File: config.mk
export PLATFORM = asap7
export DESIGN_NAME = arith_mulsi_ext_seq
export DESIGN_NICKNAME = d
export VERILOG_FILES = /design/src/rtl/arith_mulsi_ext_seq.sv
export SDC_FILE = /design/constraint.sdc
export NUM_CORES = 1
export LEC_CHECK = 0
export ABC_AREA = 1
export BUFFER_PORTS_ARGS = -buffer_cell BUFx2_ASAP7_75t_R
export CORE_UTILIZATION = 32
export CORNER = TC
export DETAILED_ROUTE_END_ITERATION = 7
export RECOVER_POWER = 25
export SKIP_CTS_REPAIR_TIMING = 1
export SYNTH_ARGS = -nofsm -noshare
export SYNTH_HDL_FRONTEND = slang
export SYNTH_SLANG_ARGS = --single-unit
File: constraint.sdc
# times in ps, capacitances in fF
create_clock -name clk -period 685 [get_ports clk]
set_input_delay 137 -clock clk [delete_from_list [all_inputs] [get_ports clk]]
set_output_delay 137 -clock clk [all_outputs]
set_load 2 [all_outputs]
File: src/rtl/arith_mulsi_ext_seq.sv
// Sequential signed multiplier: WIDTH x WIDTH -> 2*WIDTH product.
// Operands are converted to magnitudes, multiplied one multiplier bit per
// cycle by shift-and-add, then the sign is applied in a single fix-up cycle.
module arith_mulsi_ext_seq #(
   parameter int WIDTH = 32
) (
   input  logic               clk,
   input  logic               rst_n,
   input  logic               a_valid,
   output logic               a_ready,
   input  logic [WIDTH-1:0]   a_data,
   input  logic               b_valid,
   output logic               b_ready,
   input  logic [WIDTH-1:0]   b_data,
   output logic               result_valid,
   input  logic               result_ready,
   output logic [WIDTH-1:0]   result_data,
   output logic [WIDTH-1:0]   result_hi_data
);

   localparam int CW = $clog2(WIDTH + 1);

   localparam logic [1:0] IDLE = 2'd0;
   localparam logic [1:0] BUSY = 2'd1;
   localparam logic [1:0] FIX  = 2'd2;
   localparam logic [1:0] DONE = 2'd3;

   localparam logic [WIDTH-1:0]   ONE_W      = 1;
   localparam logic [2*WIDTH-1:0] ONE_2W     = 1;
   localparam logic [CW-1:0]      ONE_C      = 1;
   localparam logic [CW-1:0]      COUNT_INIT = CW'(WIDTH);

   logic [1:0]         state_reg,  state_next;
   logic [2*WIDTH-1:0] acc_reg,    acc_next;
   logic [2*WIDTH-1:0] mcand_reg,  mcand_next;
   logic [WIDTH-1:0]   mplier_reg, mplier_next;
   logic [CW-1:0]      count_reg,  count_next;
   logic               sign_reg,   sign_next;

   logic [WIDTH-1:0]   a_mag;
   logic [WIDTH-1:0]   b_mag;
   logic               accept;
   logic               in_idle;

   // Unsigned magnitudes; the most negative value maps to 2^(WIDTH-1),
   // which fits in WIDTH unsigned bits, so there is no overflow case.
   assign a_mag = a_data[WIDTH-1] ? (~a_data + ONE_W) : a_data;
   assign b_mag = b_data[WIDTH-1] ? (~b_data + ONE_W) : b_data;

   assign in_idle = (state_reg == IDLE);
   // Each ready depends on the other operand's valid so both are taken together.
   assign a_ready = in_idle & b_valid;
   assign b_ready = in_idle & a_valid;
   assign accept  = in_idle & a_valid & b_valid;

   assign result_valid   = (state_reg == DONE);
   assign result_data    = result_valid ? acc_reg[WIDTH-1:0]       : '0;
   assign result_hi_data = result_valid ? acc_reg[2*WIDTH-1:WIDTH] : '0;

   // Next-state and datapath: load, shift-and-add, sign fix-up, hold result.
   always_comb begin
      state_next  = state_reg;
      acc_next    = acc_reg;
      mcand_next  = mcand_reg;
      mplier_next = mplier_reg;
      count_next  = count_reg;
      sign_next   = sign_reg;
      case (state_reg)
         IDLE: begin
            if (accept) begin
               mcand_next  = {{WIDTH{1'b0}}, a_mag};
               mplier_next = b_mag;
               sign_next   = a_data[WIDTH-1] ^ b_data[WIDTH-1];
               acc_next    = '0;
               count_next  = COUNT_INIT;
               state_next  = BUSY;
            end
         end
         BUSY: begin
            // mcand_reg already carries the shift for the current bit index.
            if (mplier_reg[0]) begin
               acc_next = acc_reg + mcand_reg;
            end
            mcand_next  = mcand_reg << 1;
            mplier_next = mplier_reg >> 1;
            count_next  = count_reg - ONE_C;
            if (count_reg == ONE_C) begin
               state_next = FIX;
            end
         end
         FIX: begin
            // Negating zero yields zero, so no negative-zero case arises.
            if (sign_reg) begin
               acc_next = ~acc_reg + ONE_2W;
            end
            state_next = DONE;
         end
         DONE: begin
            if (result_ready) begin
               state_next = IDLE;
            end
         end
      endcase
   end

   // State registers with asynchronous active-low clear.
   always_ff @(posedge clk or negedge rst_n) begin
      if (!rst_n) begin
         state_reg  <= IDLE;
         acc_reg    <= '0;
         mcand_reg  <= '0;
         mplier_reg <= '0;
         count_reg  <= '0;
         sign_reg   <= 1'b0;
      end else begin
         state_reg  <= state_next;
         acc_reg    <= acc_next;
         mcand_reg  <= mcand_next;
         mplier_reg <= mplier_next;
         count_reg  <= count_next;
         sign_reg   <= sign_next;
      end
   end

endmodule
==> results of run 1 <==
[how the worst max path moves through the flow]
stage                  from                end  cells past startpoint
3_3_place_gp   state_reg[0]         acc_reg[7]                      8
5_1_grt        state_reg[0]         acc_reg[7]                      8
3_5_place_dp        b_valid         acc_reg[0]                     10
6_report       state_reg[0]         acc_reg[7]                      8
2_1_floorplan     a_data[1]      mcand_reg[22]                     10
4_1_cts        state_reg[0]  result_hi_data[3]                      4
[cell type report]
type                    instances  share of cell area (%)
clock buffers                  20                    1.94
multi-input cells            1754                    62.4
flip-flops and latches        169                    21.2
tie cells                     169                    2.44
well taps                     273                    2.63
clock inverters                12                   0.563
inverters                     348                    5.21
repair buffers                148                    3.69
[kinds of logic (layout without fill, tap and decap cells)]
family	after synthesis	count (layout)	share of synthesized area, %
compound gates	799	799	31.7
fa+ha+maj	1	1	0.0728
flops	169	169	22.8
other cells	1	169	0.0156
xor+xnor	140	140	8.02
buf+inv	463	528	9.73
simple gates	814	814	27.6
[cell usage after synthesis, types with 17 or more instances]
cell type / count
AOI22x1: 24
AND2x2: 141
INVx1: 319
NOR3x1: 17
INVx2: 27
XOR2x2: 124
AOI21x1: 225
BUFx2: 61
BUFx6f: 27
OR3x1: 26
NAND2x1: 207
NAND2x2: 33
AO21x1: 151
AO32x1: 41
NOR2x1: 274
OAI21x1: 225
DFFASRHQNx1: 169
AND3x1: 46
OA21x2: 98
[power by group]
group	internal, µW	switching, µW
logic	1060	1720
registers	501	244
clock network	192	148
total	1750	2120
[layer usage]
metal	up-vias	track usage, %	wire [µm]	part of all wire (%)
M4	114	1.88	576	7.8
M1	8071	-	-	-
M3	1010	18.1	3650	50
M5	0	1.56	131	1.8
M2	12200	21.4	3010	41
M7	-	0	0	0
M6	0	0	0	0
[through the flow]
step / instance area (µm²) / util, % / setup slack (ps) / total power [µW]
2_1_floorplan: 288 / - / 275 / 3250
3_3_place_gp: 295 / 34.0 / 150 / 3510
3_5_place_dp: 295 / 34.0 / 149 / 3520
4_1_cts: 303 / 34.9 / 140 / 3860
5_1_grt: 303 / 34.8 / 122 / 4020
6_report: 303 / 34.8 / 139 / 3870
==> results.toml, run 1 <==
[timing]
finalHoldViolations = 0
period_share_pct = 79.8
rsz0062_at_grt = "no"
slew_violations = 0
fin_skew_ps = 13.1
min_period_ps = 546
slew_headroom_pct = 20.6
tightest_slew_ps = 254
setup-tns-final_ps = 0
finalSetupViolations = 0
worst_hold_slack_ps = 55.3
max_freq_mhz = 1830

[pwr]
p_leak_uw = 0.216
ir_worst_vdd_mv = 4.04
power_density_mw_per_mm2 = 12800

[critical_path]
critPathTopFamily = "buffers and inverters"
crit_path_max_fanout = 43
critPathBufInv = 3
r2r_slack_ps = 139
worstRegToRegCells = 8
critPathKind = "reg2reg"
cp_slowest_stage_delay_ps = 118
cp.arrival_ps = 608
path_cells = "INVx1, NOR2x1, BUFx3, INVx2, AO21x1, NAND2x1, AO32x1, OA21x2"
cp-start-kind = "flop"
endpoint_kind = "flop"
cp_slowest_cell = "DFFASRHQNx1"
r2r-end = "acc_reg[7]"
worstPathRequired_ps = 746
rr_startpoint = "state_reg[0]"

[floorplanning]
die_h_um = 31.6
core_um2 = 869
initial_core_util_pct = 32.3
die_w_um = 31.6
die_area_um2 = 999
row_count = 109
ios = 136

[hold_path]
whs_path_depth = 1
holdCritStartpoint = "mplier_reg[16]"
hold_end = "mplier_reg[16]"
hold_path.class = "reg2reg"

[grt]
grt_start_max_net_pins = 110
grt_overflow_total = 0
grt_pass1_wl_um = 11000
grt_pass1_vias = 18800
grtUsageTotal_pct = 8.88

[yosys]
synth_top_area_cell = "DFFASRHQNx1"
yosysSeqAreaShare_pct = 22.8
synthFlopType = "DFFASRHQNx1"
netlist_instances = 2387
synth.top_cell.area_share_pct = 22.8
synthTopCellsByArea = "DFFASRHQNx1 (23%), AOI21x1 (9.4%), OAI21x1 (9.4%)"
async_reset_ff_share_pct = 100
synth.ff_latch_count = 169
synth_cell_types = 52
syn_area_per_cell_um2 = 0.117
syn_area_um2 = 280
yosysWarnings = 1

[cells_and_area]
nets = 2677
seq_area_um2 = 64.1
final_common_cell = "INVx1"
drive_above_1_share_pct = 25.3
final_cell_mix = "INVx1 (316), NOR2x1 (274), OAI21x1 (225), AOI21x1 (225), NAND2x1 (207)"
multi_input_area_um2 = 189
syn2layout_area_growth_pct = 8.03
fin_cells = 2893
antenna_cells = 0
final.fill_count = 4498

[placement]
place.gp.congestion = 0.598
dp_hpwl_um = 5900
dp_cells = 2861
portBuffers = 135

[cts]
clkSinkCount = 169
clock_latency_ps = 89
clockBufferDepth = 2
h-tree-depth = 4
cts_buffers = 17
cts_tree = "built"
root_buffer = "BUFx8"
path_clk_slew_ps = 17

[drt]
ant_nets = 0
wirelength_um = 7370
viasPerCell = 7.38
drc_errors = 0
drt-wirelength-per-cell_um = 2.55
via_count = 21300
drtIter0Drc = 292
dr.pass1.iters = 3

[run]
cap_viol_max_count = 0

[status]
status = "complete, no violations"
Note: power is estimated with default switching activity, not from simulation.
==> run 2, diff against run 1 <==
==> constraint.sdc (replaced) <==
# times in ps, capacitances in fF
create_clock -name clk -period 445 [get_ports clk]
set_input_delay 89 -clock clk [delete_from_list [all_inputs] [get_ports clk]]
set_output_delay 89 -clock clk [all_outputs]
set_load 2 [all_outputs]
==> results.toml, run 2 (synthesis gave the netlist of run 1 again) <==
[status]
status = "complete, but fails checks"
failed_checks = "slew limit"

[cells_and_area]
final.fill_count = 4520
multi_input_area_um2 = 190
fin_cells = 2934
syn2layout_area_growth_pct = 9.95
drive_above_1_share_pct = 26.5
seq_area_um2 = 64.1
final_cell_mix = "INVx1 (316), NOR2x1 (274), OAI21x1 (225), AOI21x1 (225), NAND2x1 (207)"
final_common_cell = "INVx1"
nets = 2718
antenna_cells = 0

[critical_path]
worstPathRequired_ps = 356
critPathKind = "reg2out"
cp.arrival_ps = 338
cp-start-kind = "flop"
endpoint_kind = "output pin"
crit_path_max_fanout = 66

[run]
cap_viol_max_count = 0

[grt]
grt_overflow_total = 0
grt_pass1_vias = 19100
grtUsageTotal_pct = 9.09
grt_start_max_net_pins = 87
grt_pass1_wl_um = 11200

[timing]
max_freq_mhz = 2340
worst_hold_slack_ps = 22.0
finalHoldViolations = 0
min_period_ps = 427
period_share_pct = 96.1
finalSetupViolations = 0
slew_violations = 65
tightest_slew_ps = 342
fin_skew_ps = 15.5
slew_headroom_pct = -6.85

[drt]
dr.pass1.iters = 3
routed-wl-m3_um = 3690
drc_errors = 0
viasPerCell = 7.35
drt-wirelength-per-cell_um = 2.55
wl_m4_um = 726
wl_m2_um = 2950
wirelength_um = 7490
ant_nets = 0
drtIter0Drc = 393
via_count = 21600

[floorplanning]
die_h_um = 31.6
core_um2 = 869
row_count = 109
ios = 136
die_area_um2 = 999
die_w_um = 31.6
initial_core_util_pct = 32.3

[cts]
cts_buffers = 17
h-tree-depth = 4
clockBufferDepth = 2
cts_tree = "built"
clock_latency_ps = 92
root_buffer = "BUFx8"
clkSinkCount = 169
path_clk_slew_ps = 19

[pwr]
p_leak_uw = 0.223
p_total_uw = 6040
ir_worst_vdd_mv = 6.59
power_density_mw_per_mm2 = 19600

[placement]
portBuffers = 135
dp_hpwl_um = 6120
dp_cells = 2898
place.gp.congestion = 0.607

[hold_path]
hold_path.class = "in2reg"
-- run 2: cell count changes in the layout (fill, tap and decap cells not counted) --
cell          previous run  this run
AND2x2                 141       130
AND2x4                   3        14
BUFx3                    7        41
BUFx6f                   2         7
CKINVDCx10               0         1
CKINVDCx5p33             1         0
CKINVDCx6p67             1         2
CKINVDCx8                0         2
INVx3                    3         2
INVx4                    4         1
INVx5                    2         5
INVx6                    2         1
INVx8                    2         3
-- run 2: worst max-delay path, cell delays in order (launching register included) --
cell and delay [ps]:
DFFASRHQNx1 63, BUFx6f 28, NOR2x1 16, BUFx8 39
AND2x4 45, BUFx2 23
-- run 2: area by class of cell --
cell class	count	share of cell area, %
inverters	348	5.12
multi-input cells	1754	61.5
well taps	273	2.58
clock inverters	14	0.884
flip-flops and latches	169	20.8
clock buffers	18	1.78
tie cells	169	2.40
repair buffers	189	4.95
-- run 2: power by group --
part / internal, µW / switching [µW] / total [µW]
Combinational: 1680 / 2720 / 4400
Sequential: 770 / 343 / 1110
Clock: 288 / 242 / 529
Total: 2740 / 3300 / 6040
-- run 2: stage by stage --
stage          util (%)  cell area, µm²  TNS (ps)  setup slack (ps)
2_1_floorplan         -             288         0              82.5
3_3_place_gp       34.4             299         0              40.8
3_5_place_dp       34.4             299         0              39.4
4_1_cts            35.4             307         0              7.86
5_1_grt            35.5             308     -1.71             -1.71
6_report           35.5             308         0              17.6
-- run 2: routing by layer --
metal / share of wire, % / global-route usage, % / up-vias
M4: 9.7 / 2.49 / 108
M3: 49 / 18.4 / 1090
M1: - / - / 8151
M6: 0 / 0 / 0
M7: 0 / 0 / -
M5: 1.6 / 1.43 / 2
M2: 39 / 21.8 / 12200
-- run 2: final timing paths --
check                      cells past startpoint           from                 to  slack [ps]
max                                            5   state_reg[0]  result_hi_data[3]          18
min                                            3      b_data[2]      mplier_reg[2]          22
max reg2reg                                   10   state_reg[0]        acc_reg[48]          39
min reg2reg                                    1  mplier_reg[7]      mplier_reg[7]          55
max in group asynchronous                      2          rst_n         acc_reg[2]         195
min in group asynchronous                      1          rst_n        acc_reg[49]          27
==> run 3, diff against run 2 <==
--- a/config.mk
+++ b/config.mk
@@ -6,10 +6,11 @@
 export NUM_CORES = 1
 export LEC_CHECK = 0
 export ABC_AREA = 1
-export BUFFER_PORTS_ARGS = -buffer_cell BUFx2_ASAP7_75t_R
+export CORE_MARGIN = 1
 export CORE_UTILIZATION = 32
 export CORNER = TC
 export DETAILED_ROUTE_END_ITERATION = 7
+export DONT_BUFFER_PORTS = 1
 export RECOVER_POWER = 25
 export SKIP_CTS_REPAIR_TIMING = 1
 export SYNTH_ARGS = -nofsm -noshare
==> constraint.sdc (replaced) <==
# times in ps, capacitances in fF
create_clock -name clk -period 350 [get_ports clk]
set_input_delay 70 -clock clk [delete_from_list [all_inputs] [get_ports clk]]
set_output_delay 70 -clock clk [all_outputs]
set_load 2 [all_outputs]
==> results.toml, run 3 (synthesis gave the netlist of run 1 again) <==
[pwr]
power_frac_seq_pct = 14.1
clockPowerShare_pct = 7.2
p_int_uw = 4400
power_density_mw_per_mm2 = 26200
p_sw_share_pct = 50.7
p_switching_uw = 4530
p_leak_uw = 0.279
p_comb_share_pct = 78.7
p_total_uw = 8930
ir_worst_vdd_mv = 8.73

[cts]
cts_buffers = 17
h-tree-depth = 4
clkSinkCount = 169
clock_latency_ps = 101
cts_tree = "built"
root_buffer = "BUFx8"
clockBufferDepth = 2
path_clk_slew_ps = 14

[hold_path]
whs_path_depth = 3
hold_end = "mcand_reg[5]"
hold_path.class = "in2reg"
holdCritStartpoint = "a_data[5]"

[critical_path]
r2r-end = "acc_reg[19]"
crit_path_max_fanout = 5
rr_startpoint = "acc_reg[4]"
cp-start-kind = "flop"
cp_slowest_stage_delay_ps = 81
cp_common_cell = "OAI21x1"
critPathKind = "reg2reg"
cp.arrival_ps = 427
path_cells = "XOR2x2, AOI21x1, OAI21x1, AOI21x1, NOR2x2, OAI21x1, NAND2x1, BUFx6f, OAI21x1, AO21x1, AOI22x1"
cp_slowest_cell = "DFFASRHQNx1"
worstPathRequired_ps = 407
r2r_slack_ps = -21
endpoint_kind = "flop"
worstRegToRegCells = 11

[grt]
grt_start_max_net_pins = 170
grt_pass1_vias = 19900
grt_overflow_total = 0
grtUsageTotal_pct = 9.38
grt_pass1_wl_um = 11500

[timing]
slew_headroom_pct = -62.6
min_period_ps = 371
slew_violations = 171
period_share_pct = 106
worst_hold_slack_ps = 3.77
tightest_slew_ps = 520
rsz0062_at_grt = "yes"
finalHoldViolations = 0
fin_skew_ps = 26.9
max_freq_mhz = 2700
setup_slack_ps = -20.5
finalSetupViolations = 102

[placement]
place.gp.congestion = 0.622
portBuffers = 0
dp_hpwl_um = 6480

[status]
failed_checks = "slew limit, setup timing"
status = "complete, but fails checks"

[drt]
drtIter0Drc = 385
drt-wirelength-per-cell_um = 2.50
via_count = 22800
dr.pass1.iters = 7
wl_m4_um = 863
routed-wl-m3_um = 3970
ant_nets = 0
drc_errors = 0
viasPerCell = 7.14
wl_m2_um = 3000
wirelength_um = 7990

[cells_and_area]
antenna_cells = 0
final_cell_mix = "BUFx3 (379), INVx1 (308), NOR2x1 (264), OAI21x1 (225), AOI21x1 (225)"
final_common_cell = "BUFx3"
nets = 2977
syn2layout_area_growth_pct = 21.7
drive_above_1_share_pct = 34.7

[floorplanning]
die_area_um2 = 999
row_count = 109
core_um2 = 869
initial_core_util_pct = 32.3
ios = 136
die_w_um = 31.6
die_h_um = 31.6

[run]
cap_viol_max_count = 0
## run 3: worst max-delay path by stage
| stage | slack, ps | end | cells past startpoint | from |
|---|---|---|---|---|
| 3_5_place_dp | -21 | acc_reg[19] | 14 | acc_reg[3] |
| 3_3_place_gp | -19 | acc_reg[28] | 12 | acc_reg[0] |
| 5_1_grt | -27 | result_data[24] | 5 | state_reg[1] |
| 6_report | -21 | acc_reg[19] | 11 | acc_reg[4] |
| 2_1_floorplan | -2 | acc_reg[40] | 14 | acc_reg[0] |
| 4_1_cts | -33 | result_hi_data[16] | 4 | state_reg[1] |
## run 3: layer usage
metal  up-vias  global-route usage (%)  share of wire (%)
M3        1201                    19.3                 50
M4         116                    3.06                 11
M5           0                    1.56                1.9
M1        8663                       -                  -
M7           -                       0                  0
M2       12800                    21.5                 38
M6           0                       0                  0
## run 3: layout make-up
cell class                 count  area (µm²)
multi-input combinational   1754         195
inverter                     348        15.9
timing repair buffer         448        43.2
sequential                   169        64.1
fill                        4515         528
clock buffer                  18        5.48
tie                          169        7.39
clock inverter                13        2.19
tap                          273        7.96
## run 3: power by group through the flow
stage               clock [µW]  combinational, µW  sequential [µW]
floorplan                    0               5110             1250
global placement             0               6550             1270
detailed placement           0               6570             1280
CTS                        648               6590             1270
global route               669               7320             1280
finish                     644               7020             1260
## run 3: critical path: cells and delay by family, from the launching register on
kind                      cells  cell delay (ps)
AOI/OAI and AO/OA             7              129
xor gates and xnor gates      1               57
buffers and inverters         1               22
DFF                           1               81
and+or+nand+nor               2               46
## run 3: through the flow
stage               util, %  TNS, ps  cell area [µm²]  setup slack [ps]  instances
global placement       36.5     -368              317             -18.9       3066
finish                 39.2    -1094              341             -20.5       3192
CTS                    37.4    -2384              325             -33.0       3097
floorplan                 -    -1.55              288             -1.55       2555
global route           39.2    -2111              341             -27.5       3192
detailed placement     36.5     -490              317             -21.1       3066
